==> src/rtl/ldst_mem_issuer.sv <==
// ldst_mem_issuer: pops the oldest load/store entry, drives the D-cache port and reports results on the CDB.
module ldst_mem_issuer #(
  parameter int DATA_W = 16,
  parameter int TAG_W  = 3
) (
  input  logic              i_clk,
  input  logic              i_reset_n,
  input  logic              i_flush,
  input  logic              i_head_valid,
  input  logic              i_head_ready,
  input  logic              i_head_is_store,
  input  logic              i_head_byte,
  input  logic [DATA_W-1:0] i_head_addr,
  input  logic [DATA_W-1:0] i_head_wdata,
  input  logic [TAG_W-1:0]  i_head_tag,
  input  logic              i_rob_head_valid,
  input  logic [TAG_W-1:0]  i_rob_head_tag,
  output logic              o_ldst_re,
  output logic              o_dmem_read,
  output logic              o_dmem_write,
  output logic [DATA_W-1:0] o_dmem_address,
  output logic [DATA_W-1:0] o_dmem_wdata,
  output logic [1:0]        o_dmem_byte_enable,
  input  logic              i_dmem_resp,
  input  logic [DATA_W-1:0] i_dmem_rdata,
  output logic              o_cdb_valid,
  output logic [TAG_W-1:0]  o_cdb_tag,
  output logic [DATA_W-1:0] o_cdb_data,
  input  logic              i_cdb_grant,
  output logic              o_store_done,
  output logic [TAG_W-1:0]  o_store_done_tag,
  output logic              o_busy
);
  typedef enum logic [2:0] {IDLE, LD_REQ, ST_REQ, BCAST, DRAIN} state_t;
  state_t            r_state, w_next;
  logic [DATA_W-1:0] r_addr, r_wdata, r_result, w_ld_data;
  logic [TAG_W-1:0]  r_tag;
  logic              r_byte, r_dmem_read, r_dmem_write;
  logic              w_go_ld, w_go_st, w_req, w_bcast;
  logic [7:0]        w_lane;
  logic [1:0]        w_be;
  assign w_go_ld   = ~i_flush & i_head_valid & i_head_ready & ~i_head_is_store;
  assign w_go_st   = ~i_flush & i_head_valid & i_head_ready & i_head_is_store &
                     i_rob_head_valid & (i_rob_head_tag == i_head_tag);
  assign w_req     = r_dmem_read | r_dmem_write;
  assign w_bcast   = r_state == BCAST;
  assign w_lane    = r_addr[0] ? i_dmem_rdata[8 +: 8] : i_dmem_rdata[7:0];
  assign w_ld_data = r_byte ? {{(DATA_W-8){w_lane[7]}}, w_lane} : i_dmem_rdata;
  assign w_be      = ~r_byte ? 2'b11 : r_addr[0] ? 2'b10 : 2'b01;
  always_comb begin
    w_next = r_state;
    case (r_state)
      IDLE:    w_next = w_go_ld ? LD_REQ : w_go_st ? ST_REQ : IDLE;
      LD_REQ:  w_next = i_dmem_resp ? (i_flush ? IDLE : BCAST) : (i_flush ? DRAIN : LD_REQ);
      ST_REQ:  w_next = i_dmem_resp ? IDLE : ST_REQ;
      BCAST:   w_next = (i_cdb_grant | i_flush) ? IDLE : BCAST;
      DRAIN:   w_next = i_dmem_resp ? IDLE : DRAIN;
      default: w_next = IDLE;
    endcase
  end
  always_ff @(posedge i_clk or negedge i_reset_n) begin
    if (!i_reset_n) begin
      r_state      <= IDLE;
      r_addr       <= '0;
      r_wdata      <= '0;
      r_tag        <= '0;
      r_byte       <= 1'b0;
      r_result     <= '0;
      r_dmem_read  <= 1'b0;
      r_dmem_write <= 1'b0;
    end else begin
      r_state      <= w_next;
      r_dmem_read  <= (w_next == LD_REQ) | (w_next == DRAIN);
      r_dmem_write <= w_next == ST_REQ;
      if (r_state == IDLE && w_next != IDLE) begin
        r_addr  <= i_head_addr;
        r_wdata <= i_head_byte ? {(DATA_W/8){i_head_wdata[7:0]}} : i_head_wdata;
        r_tag   <= i_head_tag;
        r_byte  <= i_head_byte;
      end
      if (r_state == LD_REQ && i_dmem_resp && !i_flush) r_result <= w_ld_data;
    end
  end
  // A committed store always completes; flush only suppresses the pop.
  assign o_ldst_re          = i_dmem_resp & ((r_state == LD_REQ) | (r_state == ST_REQ)) & ~i_flush;
  assign o_dmem_read        = r_dmem_read;
  assign o_dmem_write       = r_dmem_write;
  assign o_dmem_address     = w_req ? {r_addr[DATA_W-1:1], 1'b0} : '0;
  assign o_dmem_wdata       = r_dmem_write ? r_wdata : '0;
  assign o_dmem_byte_enable = w_req ? w_be : 2'b00;
  assign o_cdb_valid        = w_bcast;
  assign o_cdb_tag          = w_bcast ? r_tag : '0;
  assign o_cdb_data         = w_bcast ? r_result : '0;
  assign o_store_done       = (r_state == ST_REQ) & i_dmem_resp;
  assign o_store_done_tag   = o_store_done ? r_tag : '0;
  assign o_busy             = r_state != IDLE;
endmodule

==> config.mk <==
export PLATFORM = ihp-sg13g2
export DESIGN_NAME = ldst_mem_issuer
export DESIGN_NICKNAME = d
export VERILOG_FILES = /design/src/rtl/ldst_mem_issuer.sv
export SDC_FILE = /design/constraint.sdc
export NUM_CORES = 1
export LEC_CHECK = 0
export BUFFER_PORTS_ARGS = -buffer_cell sg13g2_buf_2
export CAP_MARGIN = 10
export CORE_AREA = 24 24 133 136
export CTS_BUF_LIST = sg13g2_buf_4
export CTS_CLUSTER_DIAMETER = 30
export CTS_CLUSTER_SIZE = 8
export DETAILED_ROUTE_END_ITERATION = 10
export DIE_AREA = 0 0 157 160
export HOLD_SLACK_MARGIN = 0.15
export PLACE_DENSITY = 0.88
export SLEW_MARGIN = 10
export SYNTH_ARGS = -nofsm -noshare
export SYNTH_HDL_FRONTEND = slang
export SYNTH_SLANG_ARGS = --single-unit
==> constraint.sdc <==
create_clock -name i_clk -period 1.1 [get_ports i_clk]
set_input_delay 0.22 -clock i_clk [delete_from_list [all_inputs] [get_ports i_clk]]
set_output_delay 0.22 -clock i_clk [all_outputs]
set_load 0.03 [all_outputs]
# == Word level (Yosys, flattened, before mapping) ==
# Cells that the tools add are included.
# op_classes
n_eq_ne,8
bitwise,15
n_mux,20
reduce_logical,7
# ops
op,count
$mux W16,5
$mux W2,8
$mux W3,5
$pmux W3 S5,1
$and A1 B1 Y1,9
$eq A3 B2 Y1 const B,3
$mux W8,1
$eq A3 B1 Y1 const B,2
$eq A3 B3 Y1 const B,2
$reduce_bool A3 Y1,2
$or A1 B1 Y1,4
$eq A3 B3 Y1,1
$logic_and A1 B1 Y1,3
$logic_not A3 Y1,1
$not A1 Y1,2
$logic_not A1 Y1,1
# word_totals
output_inout_bits,62
wordCells,58
reg_bits,57

# == Depth between registers and ports, before layout ==
# Gate-level depths: netlist of run 1.
# depth
depth_word,11
depth_mapped,7

# == Worst setup path before layout of run 1 ==
# No wires, ideal clock.
# synth_timing
path_kind,reg-to-output
start,reg r_state[2]
end,out o_ldst_re
setup_slack_ns,-0.199
path_stages_with_launch,5
arrival_ns,1.079
t_required_ns,0.880
path_cell_list,dfrbpq_1 > buf_8 > nand2b_1 > nor3_1 > a21o_1
# synth_via
elab_chain_cells,4
# synth_lines
item,line_no,source
"start, declared",35,"state_t r_state, w_next;"
"start signal, assigned",72,r_state <= w_next;
$eq A3 B1 Y1 / $eq A3 B2 Y1 (equally long branches),85,assign o_ldst_re = i_dmem_resp & ((r_state == LD_REQ) | (r_state == ST_REQ)) & ~i_flush;
$or A1 B1 Y1 (*),85,
$and A1 B1 Y1 (*) (2 in a row),85,
"end, declared",18,"output logic o_ldst_re,"
# Every way passes the cells marked *; elsewhere a longest branch is shown, timed or not.

# == Worst setup path in the final report of run 1 ==
# layout_timing
start,reg r_state[2]
end,out o_cdb_data[13]
# layout_via
elab_chain_cells,2
# layout_lines
item,line_no,source
$eq A3 B2 Y1,46,assign w_bcast = r_state == BCAST;
$mux W16,93,assign o_cdb_data = w_bcast ? r_result : '0;
"end, declared",28,"output logic [DATA_W-1:0] o_cdb_data,"
# No other way between the ends.

==> metrics.md, run 1 <==
| Metric | Value |
|---|---|
| Via count | `2888` |
| Simple-gate portion of the synthesized area | `a little under a fifth` |
| Depth of the worst hold-timing path | `3` |
| NumNets Final | `570` |
| DRT antenna net count | `0` |
| Synthesized-area fraction occupied by ao, oa, aoi and oai cells | `6.741%` |
| Worst hold margin | `0.1671 ns` |
| Avg Cell Area, Syn | `19.31 µm²` |
| Count of final hold-check violations | `0` |
| Setup slack after layout | `-0.2336 ns` |
| Leakage power total | `~290 nW` |
| R2R setup slack | `0.02 ns` |
| Detailed-routing wirelength on Metal2 | `between 8000 and 9000 µm` |
| Number of flip-flops and latches in the synthesized netlist | `57` |
| Detailed-route wire length per cell | `approximately 30 µm` |
| Top Ports | `approximately 130` |
| Worst hold path endpoint | `r_result[3]` |
| Result of the run | `complete, but fails checks` |
| Total of warnings raised by yosys | `1` |
| Cell type with the highest aggregate area in the netlist | `sg13g2_dfrbpq_1` |
| Reg2reg start | `r_state[0]` |
| Initial cell density of the core | `approximately 46%` |
| Power after layout | `between 7 and 8 mW` |
| Clock Pin Slew Worst Setup and Hold Paths | `0.04 ns` |
| CP max stage cell | `sg13g2_dfrbpq_2` |
| Maximum achievable frequency | `749.8 MHz` |
| Number of antenna violations at the first check in global routing | `0` |
| Port buffer count | `between 100 and 150` |
| Delay of the slowest critical-path stage | `0.19 ns` |
| Transition time at the pin with the least slew margin | `approximately 0.27 ns` |
| Wire length of the first global-routing pass | `roughly 21000 µm` |
| CTS buffer count | `17` |
| Post-synthesis mux area share | `15.87%` |
| Core area | `approximately 12000 µm²` |
| Critical path, cell by cell | `nand2b_2, nor2_2, buf_8, buf_8, and2_1, buf_8` |
| Worst setup EP type | `output port` |
| Max-fanout violation count | `1` |
| Dominant combinational cell family by area after synthesis | `simple AND/OR/NAND/NOR gates` |
| Half-perimeter wire length after placement | `~11000 µm` |
| Final period util | `121.2%` |
| Congestion Overflow GR | `0` |
| R2R cell count | `8` |
| WL final | `approximately 16000 µm` |
| Vertical die dimension | `roughly 160 µm` |
| Hold wc startpoint | `i_dmem_rdata[3]` |
| Routed Metal4 length | `between 900 and 1000 µm` |
| Well-Tap Cells | `0` |
| Most prevalent standard cell on the critical path | `sg13g2_buf_8` |
| Maximum Capacitance Violations | `0` |
| Final GP Congestion | `between 0.5 and 0.6` |
| Proportion of synthesized chip area in sequential cells | `around 52%` |
| Most used flip-flop cell after synthesis | `sg13g2_dfrbpq_1` |
| Area share of the leading cell type in the synthesized netlist | `52.40%` |
| Count of final setup violators | `28` |
| Critical path data required time | `approximately 0.88 ns` |
| Setup CP Type | `reg2out` |
| Root buf cell | `sg13g2_buf_4` |
| CTS sink cnt | `57` |
| Worst voltage drop across the vdd grid | `approximately 0.010 V` |
| Post-route DRC violation count | `0` |
| Crit Path Max Fanout | `3` |
| Pwr/cell area | `between 800 and 900 nW/µm²` |
| Routed via count divided by cell count | `~5.7` |
| Xor and xnor fraction of the mapped netlist area | `less than 1%` |
| Relative max-transition margin | `slightly below 90%` |
| Htree depth | `4` |
| Placement-stage cell area | `a little under 7000 µm²` |
| First-pass DRT Iterations | `4` |
| Violations in the final reports | `fanout limit, setup timing` |
| Share of cells above drive strength 1 | `a little over two fifths` |
| Endpoint of the lowest-slack register-to-register path | `r_result[9]` |
| Vias in the first global route | `~2900` |
| Clock tree buffer depth | `2` |
| Synthesized net count | `340` |
| Maximum clock skew at final layout | `between 0.005 and 0.006 ns` |
| Layout Area Growth over Synthesis | `64.69%` |
| Die ar. | `25120 µm²` |
| Total Routing Usage GR | `under 10%` |
| Metal3 Wirelength | `~5700 µm` |
| Kind of path behind the tightest hold check | `in2reg` |
| Final critical-path required period | `~1.3 ns` |
| Synth Instances | `approximately 280` |
| Cell area after technology mapping | `roughly 5300 µm²` |
| Detailed Route Iter0 Violations | `~240` |
| Largest cells by area after synthesis | `sg13g2_dfrbpq_1 52%, sg13g2_mux2_1 14%, sg13g2_and2_1 8.2%, sg13g2_a21oi_1 5.6%, sg13g2_nor2_1 2.7%` |
| TritonCTS clock tree | `built` |
| Pins over their slew limit | `0` |
| Distinct cells, synth | `26` |
| Post-route cell area | `approximately 9000 µm²` |
| Die W | `approximately 160 µm` |
| Crit path DAT | `around 1.1 ns` |
| Placement row count | `28` |
| Kind of start point of the critical path | `register` |
| Maximum number of pins on one net before global-route repair | `17` |
| Setup repair after global routing missed its margin | `true` |
| Number of diodes | `0` |
| Clock latency at the later pin of the worst-skew pair | `approximately 0.28 ns` |
## final cells by class
type | count | area (µm²)
Clock inverter | 7 | 38.10
Inverter | 6 | 34.47
Multi-Input combinational cell | 195 | 2286
Sequential cell | 57 | 2805
Clock buffer | 17 | 246.8
Fill cell | 442 | 2756
Tie cell | 1 | 7.258
Timing Repair Buffer | 228 | 3358
## metal layers
layer / share of wire, % / GRT usage [%] / vias up
Metal1: - / - / 1440
Metal3: 37 / 10.86 / 126
Metal4: 6.1 / 0.5317 / 2
Metal2: 57 / 20.99 / 1320
Metal5: 0.019 / 0 / -
## stage by stage
| step | util (%) | instances | worst slack [ns] | TNS (ns) |
|---|---|---|---|---|
| final | 76.10 | 511 | -0.2336 | -4.604 |
| after global routing | 76.10 | 511 | -0.3029 | -7.361 |
| after CTS | 69.19 | 494 | -0.2495 | -5.198 |
| after detailed placement | 58.56 | 439 | -0.1336 | -3.568 |
| after global placement | 58.56 | 439 | -0.08285 | -2.341 |
| after floorplan | - | 276 | -0.02334 | -0.2334 |
## state kept, by name, summed over array words and instances, names as in the netlist
signal and count:
o_dmem_read 1, o_dmem_write 1, r_addr 16, r_byte 1, r_result 16, r_state 3, r_tag 3, r_wdata 16
## placed cells by master, fill, tap and decap left out, types with 4 or more instances in the layout
cell / count
sg13g2_nor2_1: 17
sg13g2_nor2b_1: 7
sg13g2_and2_2: 9
sg13g2_buf_2: 87
sg13g2_nor2b_2: 9
sg13g2_nor2_2: 4
sg13g2_buf_8: 59
sg13g2_dfrbpq_2: 7
sg13g2_dlygate4sd3_1: 30
sg13g2_buf_16: 7
sg13g2_inv_1: 12
sg13g2_mux2_2: 6
sg13g2_nor3_1: 6
sg13g2_a21oi_1: 33
sg13g2_mux2_1: 40
sg13g2_buf_1: 39
sg13g2_dfrbpq_1: 50
sg13g2_o21ai_1: 4
sg13g2_and2_1: 39
sg13g2_buf_4: 23
## where the power goes
part,switching (mW),total (mW),internal (mW)
Sequential,0.334,4.31,3.97
Clock,0.511,1.09,0.579
Combinational,0.752,1.84,1.08
## synth_stat cells (all sizes together) (2+ instances only)
library cell  count
mux2             46
nor3              8
buf              17
o21ai             4
nand2b            4
nor2b            16
a21oi            33
inv               6
and2             48
nand3b            2
nand2             4
nor2             21
dfrbpq           57
xor2              3
## critical path: cells and delay by family (launching register included)
family / cells / cell delay (ns)
buffers and inverters: 3 / 0.29
and+or+nand+nor: 3 / 0.36
DFF: 1 / 0.19
## timing repair
item                       4_1_cts  5_1_grt
resized for setup               74       86
hold buffers                    25        5
setup endpoints to repair       54       92
hold endpoints to repair        25        5
pin swaps                       10       11
setup buffers                    7       14
## worst max-delay path by stage
stage,endpoint,slack [ns],cells after the start,from
4_1_cts,o_ldst_re,-0.25,5,r_state[2]
6_report,o_cdb_data[13],-0.23,6,r_state[2]
3_3_place_gp,r_addr[5],-0.08,7,i_head_tag[0]
5_1_grt,o_cdb_data[13],-0.30,6,r_state[2]
2_1_floorplan,o_dmem_address[13],-0.02,4,o_dmem_write
3_5_place_dp,r_addr[5],-0.13,7,i_head_tag[0]
## kinds of logic after synthesis
family,after synthesis
buffers and inverters,23
other,1
xor gates and xnor gates,3
and+or+nand+nor,107
muxes,46
AOI/OAI and AO/OA,39
DFF,57
Power figures use the tool's default switching activity.
==> inputs of run 2 (changes only) <==
CELL_PAD_IN_SITES_DETAIL_PLACEMENT = 1   (was not set)
CELL_PAD_IN_SITES_GLOBAL_PLACEMENT = 1   (was not set)
CORE_AREA = 24 24 147 150   (was 24 24 133 136)
DIE_AREA = 0 0 171 174   (was 0 0 157 160)
==> run 2 against run 1 <==
Compared with the run above:
- the flow still finishes with violations (fanout limit, setup timing)
- register-to-register slack got worse by 0.06 ns
- maximum frequency rose by 4.0%
- clock skew rose by 0.0023 ns
- critical path type unchanged
- largest cell class unchanged
==> metrics.md, run 2 (synthesis gave the netlist of run 1 again) <==
| Metric | Value |
|---|---|
| Result of the run | `complete, but fails checks` |
| Violations in the final reports | `fanout limit, setup timing` |
| Leakage power total | `443.2 nW` |
| Worst voltage drop across the vdd grid | `~0.022 V` |
| Share of cells above drive strength 1 | `42.05%` |
| Transition time at the pin with the least slew margin | `roughly 0.26 ns` |
| Count of final setup violators | `60` |
| First-pass DRT Iterations | `4` |
| Well-Tap Cells | `0` |
| Setup TNS | `-4.116 ns` |
| CP max stage cell | `sg13g2_dfrbpq_2` |
| Final GP Congestion | `~0.56` |
| Number of diodes | `0` |
| Die W | `between 150 and 200 µm` |
| Bufs and invs on worst path | `2` |
| Placement row count | `32` |
| Top Ports | `126` |
| Finished Core Util | `approximately 57%` |
| Port buffer count | `between 100 and 150` |
| Most frequent cells in the layout | `88 x sg13g2_buf_2, 63 x sg13g2_buf_8, 53 x sg13g2_dfrbpq_1` |
| Maximum number of pins on one net before global-route repair | `17` |
| Initial cell density of the core | `between 30% and 40%` |
| Total Routing Usage GR | `around 6.8%` |
| Htree depth | `4` |
| Layout Area Growth over Synthesis | `59.58%` |
| Final period util | `116.6%` |
| Crit path DAT | `between 1 and 1.5 ns` |
| Critical path data required time | `around 0.88 ns` |
| Detailed-route wire length per cell | `31.78 µm` |
| WL final | `~16000 µm` |
| Pwr/cell area | `848.1 nW/µm²` |
| Crit Path Max Fanout | `5` |
| Gate family responsible for the most delay along the worst path | `simple AND/OR/NAND/NOR gates` |
| Detailed Route Iter0 Violations | `92` |
| Core area | `14860 µm²` |
| Setup slack after layout | `-0.1825 ns` |
| DRT antenna net count | `0` |
| Root buf cell | `sg13g2_buf_4` |
| Kind of path behind the tightest hold check | `in2reg` |
| Congestion Overflow GR | `0` |
| Placement-stage cell area | `6672 µm²` |
| TritonCTS clock tree | `built` |
| NumNets Final | `556` |
| Post-route cell area | `about 8500 µm²` |
| Clock latency at the later pin of the worst-skew pair | `roughly 0.28 ns` |
| Pins over their slew limit | `0` |
| Critical path, cell by cell | `nand2b_1, buf_2, nor3_2, a21o_1, buf_8` |
| Kind of start point of the critical path | `register` |
| Die ar. | `29750 µm²` |
| Post-route DRC violation count | `0` |
| Maximum clock skew at final layout | `around 0.0076 ns` |
| Clock tree buffer depth | `2` |
| Worst setup EP type | `output port` |
| Clock Pin Slew Worst Setup and Hold Paths | `0.04 ns` |
| Placement Setup Slack | `-0.1220 ns` |
| Vertical die dimension | `approximately 170 µm` |
| Relative max-transition margin | `approximately nine tenths` |
| Maximum Capacitance Violations | `0` |
| CTS sink cnt | `57` |
| Vias in the first global route | `a little under 3000` |
| Count of final hold-check violations | `0` |
| Delay of the slowest critical-path stage | `approximately 0.19 ns` |
| CTS buffer count | `17` |
| Via count | `between 2000 and 3000` |
| Number of antenna violations at the first check in global routing | `0` |
| Setup repair after global routing missed its margin | `true` |
| Maximum achievable frequency | `roughly 800 MHz` |
| Setup CP Type | `reg2out` |
| Most common cell after layout, fill and taps aside | `sg13g2_buf_2` |
| Wire length of the first global-routing pass | `~22000 µm` |
| Final critical-path required period | `1.283 ns` |
| Routed via count divided by cell count | `around 5.5` |
| Max-fanout violation count | `1` |
| # fillers | `between 900 and 1000` |
| Half-perimeter wire length after placement | `~12000 µm` |
| Largest registers | `r_addr (16), r_result (16), r_wdata (16)` |
-- run 2: cell types whose count changed in the layout (fill, tap and decap cells not counted), moves of 2 or more --
cell	delta
sg13g2_nor2b_2	+2
sg13g2_buf_1	-13
sg13g2_buf_8	+4
sg13g2_dfrbpq_1	+3
sg13g2_and2_2	-5
sg13g2_dfrbpq_2	-3
sg13g2_nor2b_1	-2
sg13g2_and2_1	+5
sg13g2_buf_16	-6
-- run 2: routing by layer --
metal	wire [µm]	vias to the layer above	track usage, %
Metal2	9864	1267	18.82
Metal1	-	1407	-
Metal3	5735	42	9.387
Metal5	0	-	0
Metal4	196	0	0
-- run 2: tightest hold or removal path, delay by kind of cell --
kind / cells / cell delay [ns]
compound gates: 2 / 0.14
buf+inv: 1 / 0.06
-- run 2: layout make-up --
type	count	area, µm²	share of cell area (%)
clock buffer	17	246.8	2.902
clock inverter	7	38.10	0.4480
inverter	6	32.66	0.3840
multi-input combinational	195	2284	26.86
tie	1	7.258	0.08534
sequential	57	2800	32.92
timing repair buffer	214	3095	36.40
-- run 2: worst paths after layout --
kind,from,endpoint,slack (ns),depth (start not counted)
setup / recovery,r_state[2],o_ldst_re,-0.18,5
hold / removal,i_dmem_rdata[4],r_result[4],0.18,3
setup reg to reg,r_state[2],r_addr[5],-0.04,7
hold reg to reg,r_result[11],r_result[11],0.31,2
max in group asynchronous,i_reset_n,r_addr[13],0.59,3
min in group asynchronous,i_reset_n,r_result[3],0.21,1
-- run 2: stage by stage --
stage          cells  total power, mW  hold slack (ns)
2_1_floorplan    276            5.236           0.2781
3_3_place_gp     429            5.670           0.2895
3_5_place_dp     429            5.766           0.2928
4_1_cts          484            7.046           0.1541
5_1_grt          497            7.547           0.1584
6_report         497            7.212           0.1788
-- run 2: report_power, final --
group / internal, mW / total [mW] / switching [mW]
Sequential: 3.97 / 4.30 / 0.331
Clock: 0.579 / 1.10 / 0.524
Combinational: 1.08 / 1.81 / 0.727
Total: 5.63 / 7.21 / 1.58
-- run 2: what timing repair did --
| item | in CTS | in global routing |
|---|---|---|
| hold buffers | 25 | 5 |
| pin swaps | 9 | 9 |
| endpoints found under the setup margin | 63 | 103 |
| endpoints found under the hold margin | 25 | 5 |
| gates resized for setup | 58 | 92 |
| setup buffers | 6 | 11 |
==> inputs of run 3 (changes only) <==
--- a/config.mk
+++ b/config.mk
@@ -19,3 +19,2 @@
 export PLACE_DENSITY = 0.88
-export SLEW_MARGIN = 10
 export SYNTH_ARGS = -nofsm -noshare
--- a/constraint.sdc
+++ b/constraint.sdc
@@ -3,2 +3,2 @@
 set_output_delay 0.22 -clock i_clk [all_outputs]
-set_load 0.03 [all_outputs]
+set_load 0.05 [all_outputs]
==> run 3 against run 2 <==
Compared with the run above:
- the flow still finishes with violations (fanout limit, setup timing)
- sequential cell count did not move
- critical path type unchanged
- wire length rose by 14%
- cell count rose by 3.0%
- combinational power rose by 14%
- non-clock buffer count rose by 7
- sequential share of layout area fell by 1.5 points
- largest cell class unchanged
==> metrics.md, run 3 (synthesis gave the netlist of run 1 again) <==
| Metric | Value |
|---|---|
| Setup CP Type | `reg2out` |
| Layout Area Growth over Synthesis | `67.76%` |
| Max-fanout violation count | `1` |
| Wire length of the first global-routing pass | `approximately 24000 µm` |
| Core area | `about 15000 µm²` |
| CTS sink cnt | `57` |
| Top Ports | `~130` |
| Share of cells above drive strength 1 | `46.09%` |
| Die W | `approximately 170 µm` |
| Number of diodes | `0` |
| Pins over their slew limit | `0` |
| TritonCTS clock tree | `built` |
| Final GP Congestion | `between 0.5 and 0.6` |
| Maximum achievable frequency | `roughly 740 MHz` |
| Kind of start point of the critical path | `register` |
| Maximum clock skew at final layout | `about 0.0094 ns` |
| Largest registers | `r_addr (16), r_result (16), r_wdata (16)` |
| Crit Path Max Fanout | `5` |
| Leakage power total | `~430 nW` |
| Initial cell density of the core | `a little over a third` |
| Via count | `2895` |
| # fillers | `between 800 and 900` |
| NumNets Final | `about 560` |
| Violations in the final reports | `fanout limit, setup timing` |
| CTS buffer count | `17` |
| Worst voltage drop across the vdd grid | `0.01399 V` |
| Most common cell after layout, fill and taps aside | `sg13g2_buf_8` |
| First-pass DRT Iterations | `4` |
| Routed via count divided by cell count | `roughly 5.7` |
| Well-Tap Cells | `0` |
| Maximum number of pins on one net before global-route repair | `17` |
| Critical path data required time | `roughly 0.9 ns` |
| Transition time at the pin with the least slew margin | `approximately 0.24 ns` |
| Placement-stage cell area | `about 6800 µm²` |
| Congestion Overflow GR | `0` |
| Half-perimeter wire length after placement | `11560 µm` |
| Clock Pin Slew Worst Setup and Hold Paths | `0.04 ns` |
| Number of antenna violations at the first check in global routing | `0` |
| Setup repair after global routing missed its margin | `true` |
| Count of final hold-check violations | `0` |
| Die ar. | `roughly 30000 µm²` |
| Pwr/cell area | `~850 nW/µm²` |
| DRT antenna net count | `0` |
| Post-route cell area | `about 8900 µm²` |
| Footprint of the multi-input gates | `~2300 µm²` |
| Post-route DRC violation count | `0` |
| Most frequent cells in the layout | `77 x sg13g2_buf_8, 74 x sg13g2_buf_2, 50 x sg13g2_dfrbpq_1` |
| Final critical-path required period | `1.343 ns` |
| Relative max-transition margin | `90.31%` |
| Detailed Route Iter0 Violations | `143` |
| Maximum Capacitance Violations | `0` |
| Setup slack after layout | `-0.2433 ns` |
| WL final | `18070 µm` |
| Clock tree buffer depth | `2` |
| Vias in the first global route | `just over 3000` |
| Total Routing Usage GR | `~7.4%` |
| Count of final setup violators | `77` |
| Clock latency at the later pin of the worst-skew pair | `around 0.28 ns` |
| Vertical die dimension | `174 µm` |
| Metal3 Wirelength | `around 7300 µm` |
| Root buf cell | `sg13g2_buf_4` |
| Worst setup EP type | `output port` |
| Detailed-route wire length per cell | `35.29 µm` |
| Placement row count | `32` |
| Detailed-routing wirelength on Metal2 | `between 10000 and 15000 µm` |
| Setup TNS | `-7.807 ns` |
| Sequential cell area in the final layout | `2805 µm²` |
| Routed Metal4 length | `358 µm` |
| Htree depth | `4` |
| Finished Core Util | `about 60%` |
| Final period util | `122.1%` |
| Kind of path behind the tightest hold check | `in2reg` |
| Crit path DAT | `1.12 ns` |
| Port buffer count | `124` |
| Result of the run | `complete, but fails checks` |
-- run 3: cell count changes in the layout (fill, tap and decap cells not counted), sizes merged --
cell	before	now
buf	201	212
dlygate4sd3	30	26
inv	13	21
-- run 3: final timing paths --
kind                                      start             endpoint  slack (ns)  cells after the start
min in group asynchronous             i_reset_n           r_wdata[7]        0.19                      1
worst max-delay path                 r_state[2]  o_store_done_tag[2]       -0.24                      5
max in group asynchronous             i_reset_n          r_result[2]        0.55                      3
worst min-delay path            i_dmem_rdata[3]          r_result[3]        0.16                      3
worst min register to register     r_result[10]         r_result[10]        0.31                      2
worst max register to register       r_state[2]           r_wdata[8]       -0.10                      7
-- run 3: worst max-delay path, stage by stage (launching register included) --
cell and delay (ns):
sg13g2_dfrbpq_2 0.19, sg13g2_nand2b_2 0.13, sg13g2_buf_2 0.10, sg13g2_nor3_2 0.16, sg13g2_and2_2 0.16, sg13g2_buf_8 0.09
-- run 3: layer usage --
metal   vias up  GRT usage, %  share of wire, %
Metal4        5             0               2.0
Metal2     1407         19.60                57
Metal3       54         10.97                41
Metal5        -             0             0.066
Metal1     1429             -                 -
-- run 3: through the flow --
| step | hold WS (ns) | instances | power [mW] | setup WS, ns |
|---|---|---|---|---|
| 2_1_floorplan | 0.2781 | 276 | 5.404 | -0.1216 |
| 3_3_place_gp | 0.2911 | 434 | 5.856 | -0.09417 |
| 3_5_place_dp | 0.2955 | 434 | 5.943 | -0.1316 |
| 4_1_cts | 0.1556 | 505 | 7.418 | -0.1756 |
| 5_1_grt | 0.1550 | 512 | 7.982 | -0.3425 |
| 6_report | 0.1640 | 512 | 7.610 | -0.2433 |
-- run 3: layout make-up --
| class | count | share of cell area, % |
|---|---|---|
| timing repair buffer | 221 | 38.36 |
| sequential | 57 | 31.38 |
| multi-input combinational | 195 | 26.12 |
| clock buffer | 17 | 2.760 |
| clock inverter | 15 | 0.9133 |
| inverter | 6 | 0.3856 |
| tie | 1 | 0.08119 |
-- run 3: repair_timing --
action                                 4_1_cts  5_1_grt
setup buffers                               15        9
hold buffers                                26        0
endpoints found under the hold margin       26        0
pin swaps                                    9        9
gates resized for setup                    128       60
setup endpoints to repair                   57      100
-- run 3: power by group --
part           internal, mW  total (mW)  switching, mW
logic                  1.20        2.07          0.872
clock network         0.602        1.19          0.585
registers              3.97        4.35          0.377
total                  5.78        7.61           1.83
